`src/rtl/seq_divider_iter.sv`:
```
// Iterative restoring unsigned divider: one quotient bit per clock, valid/ready on both sides.
// A zero divisor skips the iteration and returns all-ones with the dividend's low bits.
module seq_divider_iter #(
    parameter int DW = 8,
    parameter int SW = 4
) (
    input  logic          clk,
    input  logic          rst_n,
    input  logic          in_valid,
    output logic          in_ready,
    input  logic [DW-1:0] dividend,
    input  logic [SW-1:0] divisor,
    output logic          out_valid,
    input  logic          out_ready,
    output logic [DW-1:0] quotient,
    output logic [SW-1:0] remainder,
    output logic          div_zero
);

    // state | meaning
    // IDLE  | waiting for an operation; in_ready high one cycle after entry
    // CALC  | shifting in one quotient bit per cycle, DW cycles total
    // DONE  | result held on the outputs until the consumer takes it
    typedef enum logic [1:0] {S_IDLE, S_CALC, S_DONE} state_t;

    localparam int CW = (DW > 1) ? $clog2(DW) : 1;
    localparam logic [CW-1:0] CNT_LAST = CW'(DW - 1);

    state_t        state;
    logic [SW:0]   r_work;
    logic [DW-1:0] q_work;
    logic [SW-1:0] div_reg;
    logic [CW-1:0] cnt;

    logic          accept;
    logic          release_ok;
    logic [SW:0]   t_val;
    logic [SW:0]   r_next;
    logic [DW-1:0] q_next;
    logic          ge;

    assign accept     = in_valid & in_ready;
    assign release_ok = out_valid & out_ready;

    // One extra bit on the partial remainder keeps the compare and subtract overflow-free.
    assign t_val  = {r_work[SW-1:0], q_work[DW-1]};
    assign ge     = (t_val >= {1'b0, div_reg});
    assign r_next = ge ? (t_val - {1'b0, div_reg}) : t_val;
    assign q_next = {q_work[DW-2:0], ge};

    always_ff @(posedge clk or negedge rst_n) begin
        if (!rst_n) begin
            state     <= S_IDLE;
            in_ready  <= 1'b0;
            out_valid <= 1'b0;
            quotient  <= '0;
            remainder <= '0;
            div_zero  <= 1'b0;
            r_work    <= '0;
            q_work    <= '0;
            div_reg   <= '0;
            cnt       <= '0;
        end else begin
            case (state)
                S_IDLE: begin
                    // in_ready lags IDLE entry by a cycle, so no release+accept overlap.
                    in_ready <= ~accept;
                    if (accept) begin
                        if (divisor != '0) begin
                            state    <= S_CALC;
                            r_work   <= '0;
                            q_work   <= dividend;
                            div_reg  <= divisor;
                            cnt      <= '0;
                            div_zero <= 1'b0;
                        end else begin
                            state     <= S_DONE;
                            quotient  <= '1;
                            remainder <= dividend[SW-1:0];
                            div_zero  <= 1'b1;
                            out_valid <= 1'b1;
                        end
                    end
                end
                S_CALC: begin
                    in_ready <= 1'b0;
                    r_work   <= r_next;
                    q_work   <= q_next;
                    cnt      <= cnt + 1'b1;
                    if (cnt == CNT_LAST) begin
                        state     <= S_DONE;
                        quotient  <= q_next;
                        remainder <= r_next[SW-1:0];
                        out_valid <= 1'b1;
                    end
                end
                S_DONE: begin
                    in_ready <= 1'b0;
                    if (release_ok) begin
                        state     <= S_IDLE;
                        out_valid <= 1'b0;
                    end
                end
                default: begin
                    state     <= S_IDLE;
                    in_ready  <= 1'b0;
                    out_valid <= 1'b0;
                end
            endcase
        end
    end

endmodule

```
`config.mk`:
```
export PLATFORM = asap7
export DESIGN_NAME = seq_divider_iter
export DESIGN_NICKNAME = d
export VERILOG_FILES = /design/src/rtl/seq_divider_iter.sv
export SDC_FILE = /design/constraint.sdc
export NUM_CORES = 1
export LEC_CHECK = 0
export ABC_AREA = 0
export BUFFER_PORTS_ARGS = -buffer_cell BUFx2_ASAP7_75t_R
export CORE_AREA = 1 1 7 10.1
export CORNER = TC
export DETAILED_ROUTE_END_ITERATION = 8
export DIE_AREA = 0 0 8 11.1
export HOLD_SLACK_MARGIN = 10.0
export PLACE_DENSITY_LB_ADDON = 0.2
export SYNTH_ARGS = -nofsm -noshare
export SYNTH_HDL_FRONTEND = slang
export SYNTH_SLANG_ARGS = --single-unit
```
`constraint.sdc`:
```
# times in ps, capacitances in fF
create_clock -name clk -period 380 [get_ports clk]
set_clock_uncertainty 5 [all_clocks]
set_input_delay 76 -clock clk [delete_from_list [all_inputs] [get_ports clk]]
set_output_delay 76 -clock clk [all_outputs]
set_load 1 [all_outputs]
```
# Yosys cells after proc, flatten, opt, wreduce, memory -nomap -nowiden
# Index checks and enable logic that the tools add are counted.
[word_totals]
inputBits = 16
output_inout_bits = 15
regBits = 36
elab_cells = 63
[classes]
mux = 30
eq_ne = 8
n_addsub = 2
bitwise_logic = 3
magnitude_cmp = 1
reduce_logical = 9
[ops]
columns = ["operator", "n"]
rows = [
  ["$mux W8", 5],
  ["$pmux W8 S2", 2],
  ["$mux W4", 6],
  ["$pmux W4 S2", 2],
  ["$ne A2 B2 Y1 const B", 5],
  ["$reduce_and A3 Y1", 3],
  ["$mux W2", 4],
  ["$reduce_and A4 Y1", 2],
  ["$mux W1", 6],
  ["$mux W3", 2],
  ["$pmux W2 S3", 1],
  ["$pmux W3 S2", 1],
  ["$ge A5 B4 Y1", 1],
  ["$reduce_bool A4 Y1", 1],
  ["$sub A4 B4 Y4", 1],
  ["$add A3 B1 Y3 const B", 1],
  ["$eq A3 B3 Y1 const B", 1],
  ["$pmux W1 S3", 1],
  ["$and A1 B1 Y1", 2],
  ["$eq A2 B1 Y1 const B", 1],
  ["$eq A2 B2 Y1 const B", 1],
  ["$logic_not A2 Y1", 1],
  ["$reduce_and A2 Y1", 1],
  ["$reduce_bool A2 Y1", 1],
  ["$not A1 Y1", 1],
]

# Logic depth before layout (Yosys ltp)
# Gate-level depths: netlist of run 1.
[logic_depth]
ltp_word = 4
depth_mapped = 9
mapped_depth_nobuf = 8

# Least setup slack after synthesis of run 1
# Ideal clock, no wire load.
[synth_timing]
path_kind = "register -> register"
start = "register q_work[7]"
end = "register remainder[2]"
stages_incl_launch_ff = 10
arrival_ps = 270.9
slack_ps = 75.6
n_path_buf = 1
synth_period_minus_slack_ps = 304.4
setup_ps = 28.5
t_required_ps = 346.5
cell_sequence = "DFFASRHQNx1 -> INVx1 -> OR2x2 -> BUFx2 -> FAx1 -> XNOR2x2 -> XNOR2x2 -> AND2x2 -> AOI21x1 -> AOI22x1"
[synth_between]
elab_chain_len = 4
elab_cells_between_ends = 5
cone_classes = "add/sub: 1; order compare: 1; mux: 3"
[synth_lines]
columns = ["item", "line", "rtl"]
rows = [
  ["from (decl)", "31", "logic [DW-1:0] q_work;"],
  ["from (signal assigned)", "72", "q_work <= dividend;"],
  ["from (signal assigned)", "88", "q_work <= q_next;"],
  ["$sub A4 B4 Y4 / $ge A5 B4 Y1 (equally long branches)", "48, 47", ""],
  ["$mux W4 (*)", "48", "assign r_next = ge ? (t_val - {1'b0, div_reg}) : t_val;"],
  ["$mux W4 (*)", "90", "if (cnt == CNT_LAST) begin"],
  ["$pmux W4 S2 (*)", "64", "case (state)"],
  ["to (signal assigned)", "79", "remainder <= dividend[SW-1:0];"],
  ["to (signal assigned)", "93", "remainder <= r_next[SW-1:0];"],
  ["to (decl)", "16", "output logic [SW-1:0] remainder,"],
]
# Every way passes the cells marked *; elsewhere a longest branch is shown, timed or not. The select of a mux whose other input is x is not followed.
# A chain may end at the register's enable or synchronous reset.

# Worst setup path after layout of run 1
[layout_timing]
start = "register state[1]"
end = "register out_valid"
[layout_between]
elab_chain_len = 3
elab_cells_between_ends = 9
cone_classes = "eq/ne: 6; mux: 1; reduce/logical: 2"
[layout_lines]
columns = ["item", "line", "rtl"]
rows = [
  ["from (decl)", "29", "state_t state;"],
  ["from (signal assigned)", "53", "state <= S_IDLE;"],
  ["from (signal assigned)", "70", "state <= S_CALC;"],
  ["from (signal assigned)", "77", "state <= S_DONE;"],
  ["$eq A2 B1 Y1, or another cell as far along", "64", ""],
  ["$ne A2 B2 Y1 (no line)", "--", ""],
  ["$reduce_and A4 Y1 (no line)", "--", ""],
  ["to (signal assigned)", "55", "out_valid <= 1'b0;"],
  ["to (signal assigned)", "81", "out_valid <= 1'b1;"],
  ["to (signal assigned)", "94", "out_valid <= 1'b1;"],
  ["to (decl)", "13", "output logic out_valid,"],
]
# Several ways; a longest one is shown, not always the timed one.

==> impl_metrics.csv, run 1 <==
group,metric,value,unit
pwr,p_leak,20.77,nW
synthesis,ys_ff_latch,36,
route,routed_wl,502,µm
setup_path,crit_path_start_kind,"flip-flop",
floorplan,die_area,88.80,µm²
setup_path,r2r-start,"state[1]",
timing,finalHoldViolCount,0,
setup_path,crit_type,"reg -> reg",
clock_tree,cts.sinks,36,
route,vias,1932,
pwr,combinationalPowerShare,55.2,%
min_path,hold_path_class,"in -> reg",
placement,post-place-ws,31.50,ps
placement,dp_hpwl,385.4,µm
global_route,grt_pass1_vias,1861,
pwr,p_sw_share,42.18,%
timing,slew_headroom,49.92,%
synthesis,synth-main-ff-cell,"DFFASRHQNx1",
timing,fmax,3001,MHz
global_route,grt_pass1_wl,830,µm
route,drc,0,
timing,worst_pin_slew,160.3,ps
pwr,p_int,0.0004141,W
setup_path,r2r_slack,47,ps
synthesis,synth.cell_area,28.07,µm²
layout,drive_gt1_share,28.35,%
min_path,whs_path_depth,2,
clock_tree,clk_pin_slew,31,ps
route,detail-route-antenna-nets,0,
floorplan,pin_count,31,
timing,rsz0062_at_grt,"no",
outcome,outcome,"complete, no violations",
pwr,finalPower,0.0007163,W
layout,final_util,64.13,%
setup_path,critical_path_required,411,ps
layout,fillers,296,
synthesis,ys_types,31,
synthesis,synthArstFlopShare,100.0,%
layout,final_nets,271,
min_path,hp-start,"divisor[3]",
layout,area_growth,20.93,%
global_route,grt.overflow.total,0,
floorplan,rows,33,
flow_run,drv_cap,0,
floorplan,core,52.93,µm²
pwr,ir_worst_vdd,3.843,mV
synthesis,ys_warn_count,1,
clock_tree,cts_tree,"done",
clock_tree,clock_latency,51,ps
global_route,grt_start_max_net_pins,37,
route,via_per_inst,6.038,
placement,routabilityCongestion,0.5212,
clock_tree,post-cts-setup-buffers,0,
pwr,power_density,21100,mW/mm²
min_path,hold_path_end,"div_reg[3]",
placement,io_buffers,30,
global_route,grt_usage,7.331,%
pwr,clock_power_share,9.2,%
synthesis,synth_cells,187,
timing,finalSetupViolCount,0,
route,wl_per_cell,1.569,µm
layout,largestRegisters,"q_work: 8 flops, quotient: 8 flops",
synthesis,yosysSeqAreaShare,48.62,%
floorplan,die_y,11.10,µm
setup_path,r2r_end,"out_valid",
route,drt-pass1-iter-count,3,
clock_tree,cts_buffers,5,
clock_tree,clockRootBuffer,"BUFx2",
setup_path,rr_worst_depth,6,
pwr,p_seq_share,35.6,%
setup_path,critical_path_arrival,364,ps
clock_tree,cts_resized,0,
clock_tree,cts_buffer_depth,2,
route,drt_iter0_drc,52,
timing,maxSlewViolCount,0,
setup_path,cp_max_fo,12,
setup_path,endpoint_kind,"flip-flop",
floorplan,fp.dieW,8,µm
layout,antenna_cells,0,
synthesis,avgSynthCellArea,0.1501,µm²
timing,setup_tns,0,ps
timing,period_share,87.69,%
layout,final_cell_mix,"DFFASRHQNx1, TIEHIx1, BUFx2",
floorplan,floorplan.initialDensity,53.03,%
clock_tree,cts.htree.levels,2,
pwr,p_sw,0.0003021,W
clock_tree,cts_hold_buf,0,
timing,final.setup.worst_slack,46.78,ps
timing,fin_crit,333.2,ps
==> cells in the mapped netlist, drive strengths merged, types with 3 or more instances <==
library cell / count / area, µm²
AND2: 4 / 0.4082
AND4: 3 / 0.3062
AO21: 14 / 1.239
OAI21: 7 / 0.8165
OR3: 4 / 0.3499
NOR2: 5 / 0.4374
AOI22: 4 / 0.5832
OR4: 4 / 0.4082
AOI21: 18 / 2.100
OA21: 7 / 0.7144
BUF: 8 / 0.8019
OA211: 9 / 1.050
DFFASRHQN: 36 / 13.65
INV: 26 / 1.196
AND3: 12 / 1.050
NAND2: 13 / 1.196
==> power groups by stage <==
stage,combinational [W],sequential (W),clock [W]
4_1_cts,0.000397,0.000255,0.0000667
3_5_place_dp,0.000397,0.000259,0
5_1_grt,0.000415,0.000260,0.0000701
3_3_place_gp,0.000393,0.000259,0
6_report,0.000395,0.000255,0.0000657
2_1_floorplan,0.000353,0.000248,0
==> worst max path at each step <==
stage	startpoint	to	cells after the start
finish	state[1]	out_valid	6
global route	state[1]	out_valid	6
CTS	state[1]	out_valid	6
detailed placement	divisor[1]	out_valid	6
global placement	divisor[1]	out_valid	6
floorplan	q_work[7]	remainder[2]	9
==> cell families after synthesis <==
| logic type | synth area share [%] |
|---|---|
| AO/OA/AOI/OAI | 25.56 |
| AND/OR/NAND/NOR | 16.68 |
| flip-flops | 48.62 |
| buffers and inverters | 7.117 |
| XOR/XNOR | 1.143 |
| adder cells (fa/ha/maj) | 0.7273 |
| other | 0.1558 |
==> metrics by stage <==
step	cells	cell area, µm²	hold WS, ps
after detailed placement	313	33.23	52.52
final	320	33.94	36.83
after CTS	320	33.94	35.50
after floorplan	222	29.60	49.84
after global routing	320	33.94	31.31
after global placement	313	33.23	52.24
==> critical path: stages (launching register included) <==
cell,delay (ps)
DFFASRHQNx1,103
NAND2x2,25
AO21x2,24
INVx1,13
OR3x1,71
OA211x2,66
INVx2,8
==> final cells by class <==
type	count	area [µm²]	area share, %
Timing Repair Buffer	33	2.508	7.388
Tap cell	66	1.925	5.670
Sequential cell	36	13.65	40.21
Clock buffer	7	0.7144	2.105
Inverter	26	1.196	3.522
Tie cell	36	1.575	4.639
Multi-Input combinational cell	116	12.38	36.47
==> routing by layer <==
| layer | GRT usage (%) | up-vias | routed length (µm) |
|---|---|---|---|
| M7 | 0 | - | 0 |
| M6 | 0 | 0 | 0 |
| M5 | 2.879 | 0 | 18 |
| M4 | 2.473 | 21 | 39 |
| M3 | 16.44 | 100 | 275 |
| M2 | 13.86 | 1071 | 168 |
| M1 | - | 740 | - |
Note: power is estimated with default switching activity, not from simulation.
==> run 2: changes to the inputs <==
--- a/config.mk
+++ b/config.mk
@@ -7,11 +7,12 @@
 export LEC_CHECK = 0
 export ABC_AREA = 0
 export BUFFER_PORTS_ARGS = -buffer_cell BUFx2_ASAP7_75t_R
-export CORE_AREA = 1 1 7 10.1
+export CORE_AREA = 2 2 8.6 12
 export CORNER = TC
 export DETAILED_ROUTE_END_ITERATION = 8
-export DIE_AREA = 0 0 8 11.1
+export DIE_AREA = 0 0 10.6 14
 export HOLD_SLACK_MARGIN = 10.0
+export MAX_ROUTING_LAYER = M5
 export PLACE_DENSITY_LB_ADDON = 0.2
 export SYNTH_ARGS = -nofsm -noshare
 export SYNTH_HDL_FRONTEND = slang
==> run 2 against run 1 <==
  * Utilization shrank 11 points
  * Final cell count is 2.2% higher
  * Sequential power is essentially flat
  * Highest routed layer unchanged
==> impl_metrics.csv, run 2 (same netlist as run 1, synthesis figures left out) <==
group,metric,value,unit
floorplan,rows,36,
timing,fmax,3081,MHz
flow_run,drv_cap,0,
clock_tree,cts.htree.levels,2,
setup_path,rr_worst_depth,5,
setup_path,crit_type,"reg -> reg",
clock_tree,cts_tree,"done",
route,detail-route-antenna-nets,0,
clock_tree,post-cts-setup-buffers,0,
global_route,grt_start_max_net_pins,37,
floorplan,core,63.51,µm²
setup_path,cp_max_fo,13,
timing,worst_pin_slew,163.4,ps
pwr,power_density,20940,mW/mm²
global_route,grt.overflow.total,0,
placement,routabilityCongestion,0.5617,
clock_tree,cts_resized,0,
setup_path,critical_path_arrival,361,ps
layout,area_growth,21.35,%
clock_tree,clk_pin_slew,36,ps
placement,io_buffers,30,
placement,dp_hpwl,410,µm
timing,period_share,85.42,%
global_route,grt_usage,6.003,%
layout,final_nets,271,
pwr,p_leak,20.72,nW
route,routed_wl,549,µm
clock_tree,cts_buffers,5,
layout,drive_gt1_share,28.63,%
clock_tree,cts_hold_buf,0,
clock_tree,cts.sinks,36,
timing,setup_tns,0,ps
global_route,grt_pass1_wl,876,µm
floorplan,pin_count,31,
layout,final_util,53.63,%
timing,finalSetupViolCount,0,
timing,finalHoldViolCount,0,
layout,largestRegisters,"q_work: 8 flops, quotient: 8 flops",
setup_path,endpoint_kind,"flip-flop",
clock_tree,clock_latency,53,ps
pwr,ir_worst_vdd,5.105,mV
timing,rsz0062_at_grt,"no",
layout,final_cell_mix,"BUFx2, DFFASRHQNx1, TIEHIx1",
floorplan,die_area,148.4,µm²
route,wl_per_cell,1.679,µm
setup_path,crit_path_start_kind,"flip-flop",
floorplan,die_y,14,µm
clock_tree,cts_buffer_depth,2,
timing,slew_headroom,48.93,%
layout,antenna_cells,0,
pwr,finalPower,0.0007133,W
timing,fin_hold_ws,33.82,ps
timing,final.setup.worst_slack,55.41,ps
route,drt_iter0_drc,49,
route,drc,0,
placement,post-place-ws,22.84,ps
outcome,outcome,"complete, no violations",
min_path,hold_path_class,"in -> reg",
timing,maxSlewViolCount,0,
floorplan,floorplan.initialDensity,44.19,%
setup_path,critical_path_required,416,ps
route,vias,1907,
clock_tree,clockRootBuffer,"BUFx2",
timing,fin_crit,324.6,ps
route,via_per_inst,5.832,
min_path,whs_path_depth,2,
global_route,grt_pass1_vias,1776,
floorplan,fp.dieW,10.60,µm
route,drt-pass1-iter-count,2,
==> run 2: changes by cell type in the layout (fill, tap and decap cells not counted), sizes merged <==
cell / previous run / this run
INV: 26 / 27
==> run 2: path summary, 6_finish.rpt <==
path | start | to | slack [ps]
setup reg to reg | cnt[0] | out_valid | 55
hold / removal | divisor[1] | div_reg[1] | 34
setup / recovery | cnt[0] | out_valid | 55
max in group asynchronous | rst_n | remainder[3] | 292
hold reg to reg | quotient[3] | quotient[3] | 50
min in group asynchronous | rst_n | q_work[6] | 39
==> run 2: per-layer routing <==
metal / part of all wire [%] / global-route usage [%] / wire length [µm]
M7: 0 / - / 0
M2: 39 / 9.363 / 214
M6: 0 / - / 0
M4: 5.6 / 1.447 / 31
M5: 4.2 / 1.815 / 23
M3: 51 / 9.736 / 280
==> run 2: power by group <==
| part | leakage (nW) | internal, W | switching (W) |
|---|---|---|---|
| clock | 0.793 | 0.0000280 | 0.0000382 |
| sequential | 6.55 | 0.000195 | 0.0000564 |
| combinational | 13.4 | 0.000184 | 0.000211 |
| total | 20.7 | 0.000408 | 0.000306 |
==> run 2: cell type report <==
type / instances / area (µm²)
clock buffer: 7 / 0.6415
clock inverter: 1 / 0.07290
fill: 387 / 29.45
inverter: 26 / 1.196
multi-input combinational: 116 / 12.38
sequential: 36 / 13.65
tap: 72 / 2.100
tie: 36 / 1.575
timing repair buffer: 33 / 2.449
==> run 2: stage by stage <==
stage / cell area [µm²] / std cells
after floorplan: 29.60 / 222
after CTS: 34.06 / 327
after global placement: 33.34 / 319
after global routing: 34.06 / 327
after detailed placement: 33.34 / 319
final: 34.06 / 327
==> run 2: critical path, cell delays in order (launching register included) <==
cell and delay, ps:
DFFASRHQNx1 87, OR4x1 45, OA21x2 23, OR3x1 76
OA211x2 68, INVx2 8
==> run 3: changes to the inputs <==
==> constraint.sdc (replaced) <==
# times in ps, capacitances in fF
create_clock -name clk -period 280 [get_ports clk]
set_clock_uncertainty 5 [all_clocks]
set_input_delay 56 -clock clk [delete_from_list [all_inputs] [get_ports clk]]
set_output_delay 56 -clock clk [all_outputs]
set_load 1 [all_outputs]
==> run 3 against run 2 <==
  * Flip-flop and latch count is the same
  * Count of clock-buffer cells in the layout grew 1
  * Highest routed layer unchanged
  * Clock power grew 29%
  * Critical endpoint is now remainder[2]
  * Worst hold slack lost 13 ps
  * Power grew 45%
==> impl_metrics.csv, run 3 (same netlist as run 1, synthesis figures left out) <==
group,metric,value,unit
outcome,outcome,"complete, no violations",
setup_path,endpoint_kind,"flip-flop",
setup_path,r2r-start,"q_work[7]",
layout,final_nets,293,
timing,fmax,3597,MHz
placement,place_area,34.76,µm²
setup_path,rr_worst_depth,8,
setup_path,r2r_end,"remainder[2]",
timing,period_share,99.29,%
layout,mostFrequentLayoutCell,"BUFx2",
setup_path,critPathMaxStageDelay,70,ps
pwr,p_leak,23.46,nW
clock_tree,clock_latency,52,ps
setup_path,critical_path_arrival,305,ps
floorplan,rows,36,
timing,rsz0062_at_grt,"yes",
route,drt_iter0_drc,63,
layout,fillers,376,
clock_tree,cts.sinks,36,
route,drc,0,
placement,routabilityCongestion,0.5776,
clock_tree,cts.htree.levels,2,
pwr,p_sw_share,41.58,%
layout,largestRegisters,"q_work: 8 flops, quotient: 8 flops",
global_route,grt.overflow.total,0,
timing,finalHoldViolCount,0,
floorplan,die_area,148.4,µm²
global_route,grt_pass1_wl,933,µm
setup_path,r2r_slack,2,ps
placement,io_buffers,30,
flow_run,drv_cap,0,
clock_tree,clk_pin_slew,33,ps
timing,slew_headroom,49.55,%
floorplan,core,63.51,µm²
min_path,hold_path_class,"in -> async",
route,vias,1993,
floorplan,fp.dieW,10.60,µm
placement,dp_hpwl,450.6,µm
setup_path,crit_type,"reg -> reg",
layout,final_cell_mix,"BUFx2, DFFASRHQNx1, TIEHIx1",
timing,worst_pin_slew,161.4,ps
clock_tree,cts_buffers,5,
pwr,ir_worst_vdd,5.624,mV
setup_path,critical_path.cell_chain,"INVx2 -> OR2x2 -> FAx1 -> XNOR2x2 -> XNOR2x2 -> AND2x2 -> AOI21x1 -> AOI22x1",
layout,drive_gt1_share,35.38,%
setup_path,cp_num_buf_inv,1,
setup_path,crit_path_start_kind,"flip-flop",
clock_tree,cts_buffer_depth,2,
global_route,grt_usage,6.413,%
pwr,combinationalPowerShare,59.3,%
timing,finalSetupViolCount,0,
layout,antenna_cells,0,
route,via_per_inst,5.711,
floorplan,pin_count,31,
timing,maxSlewViolCount,0,
route,drt-pass1-iter-count,2,
setup_path,critical_path_required,307,ps
route,wl_per_cell,1.636,µm
floorplan,die_y,14,µm
layout,fin_area,36.07,µm²
setup_path,cpMaxStageDelayCell,"DFFASRHQNx1",
timing,fin_crit,278.0,ps
clock_tree,cts_tree,"done",
pwr,p_seq_share,32.5,%
floorplan,floorplan.initialDensity,44.19,%
setup_path,cp_max_fo,2,
setup_path,critPathTopFamily,"flip-flops",
route,detail-route-antenna-nets,0,
pwr,finalPower,0.001031,W
route,routed_wl,571,µm
pwr,p_int,0.0006024,W
layout,area_growth,28.52,%
pwr,power_density,28590,mW/mm²
timing,setup_tns,0,ps
clock_tree,clockRootBuffer,"BUFx2",
pwr,p_sw,0.0004288,W
global_route,grt_pass1_vias,1924,
pwr,clock_power_share,8.3,%
setup_path,crit_top_cell,"XNOR2x2",
global_route,grt_start_max_net_pins,37,
layout,final_util,56.80,%
## run 3: metal layers
layer  part of all wire, %  wire [µm]  vias to the layer above  global-route usage [%]
M2                      36        205                     1105                   10.25
M4                     9.1         52                       18                   2.048
M6                       0          0                        0                       -
M3                      52        296                       85                   10.08
M5                     2.8         16                        0                   1.595
M7                       0          0                        -                       -
M1                       -          -                      785                       -
## run 3: repair_timing
item | in CTS | in global routing
pin swaps | 2 | 0
hold buffers | 0 | 4
gates cloned | 0 | 0
gates resized for setup | 0 | 4
endpoints found under the setup margin | 2 | 16
setup buffers | 1 | 1
endpoints found under the hold margin | 0 | 4
## run 3: how the worst max path moves through the flow
stage,startpoint,end,slack (ps),cells past startpoint
after floorplan,q_work[7],remainder[2],-17,9
after global placement,q_work[7],remainder[2],-7,8
after detailed placement,q_work[7],remainder[2],-11,8
after CTS,q_work[7],remainder[2],-3,8
after global routing,q_work[7],remainder[2],-9,8
final,q_work[7],remainder[2],2,8
## run 3: power by group through the flow
stage | registers, W | clock network (W) | logic (W)
6_report | 0.000335 | 0.0000853 | 0.000611
5_1_grt | 0.000342 | 0.0000921 | 0.000646
4_1_cts | 0.000336 | 0.0000867 | 0.000601
3_5_place_dp | 0.000341 | 0 | 0.000597
3_3_place_gp | 0.000341 | 0 | 0.000592
2_1_floorplan | 0.000336 | 0 | 0.000482
## run 3: per-stage QoR
step / hold slack [ps] / instances / setup slack [ps]
2_1_floorplan: 29.84 / 222 / -17.31
3_3_place_gp: 52.54 / 335 / -6.912
3_5_place_dp: 52.35 / 335 / -10.81
4_1_cts: 12.67 / 344 / -2.610
5_1_grt: 18.91 / 349 / -8.793
6_report: 20.84 / 349 / 1.994
## run 3: area by class of cell
cell class,count,area (µm²),area share [%]
clock buffer,8,0.6853,1.900
inverter,26,1.210,3.355
multi-input combinational,116,12.51,34.68
sequential,36,13.65,37.83
tap,72,2.100,5.821
tie,36,1.575,4.365
timing repair buffer,55,4.345,12.05
## run 3: worst register-to-register path: cells and delay by family (launching register included)
kind	cells	stage delay (ps)
flip-flops	1	70
XOR/XNOR	2	70
AND/OR/NAND/NOR	2	47
AO/OA/AOI/OAI	2	31
adder cells (fa/ha/maj)	1	24
buffers and inverters	1	12
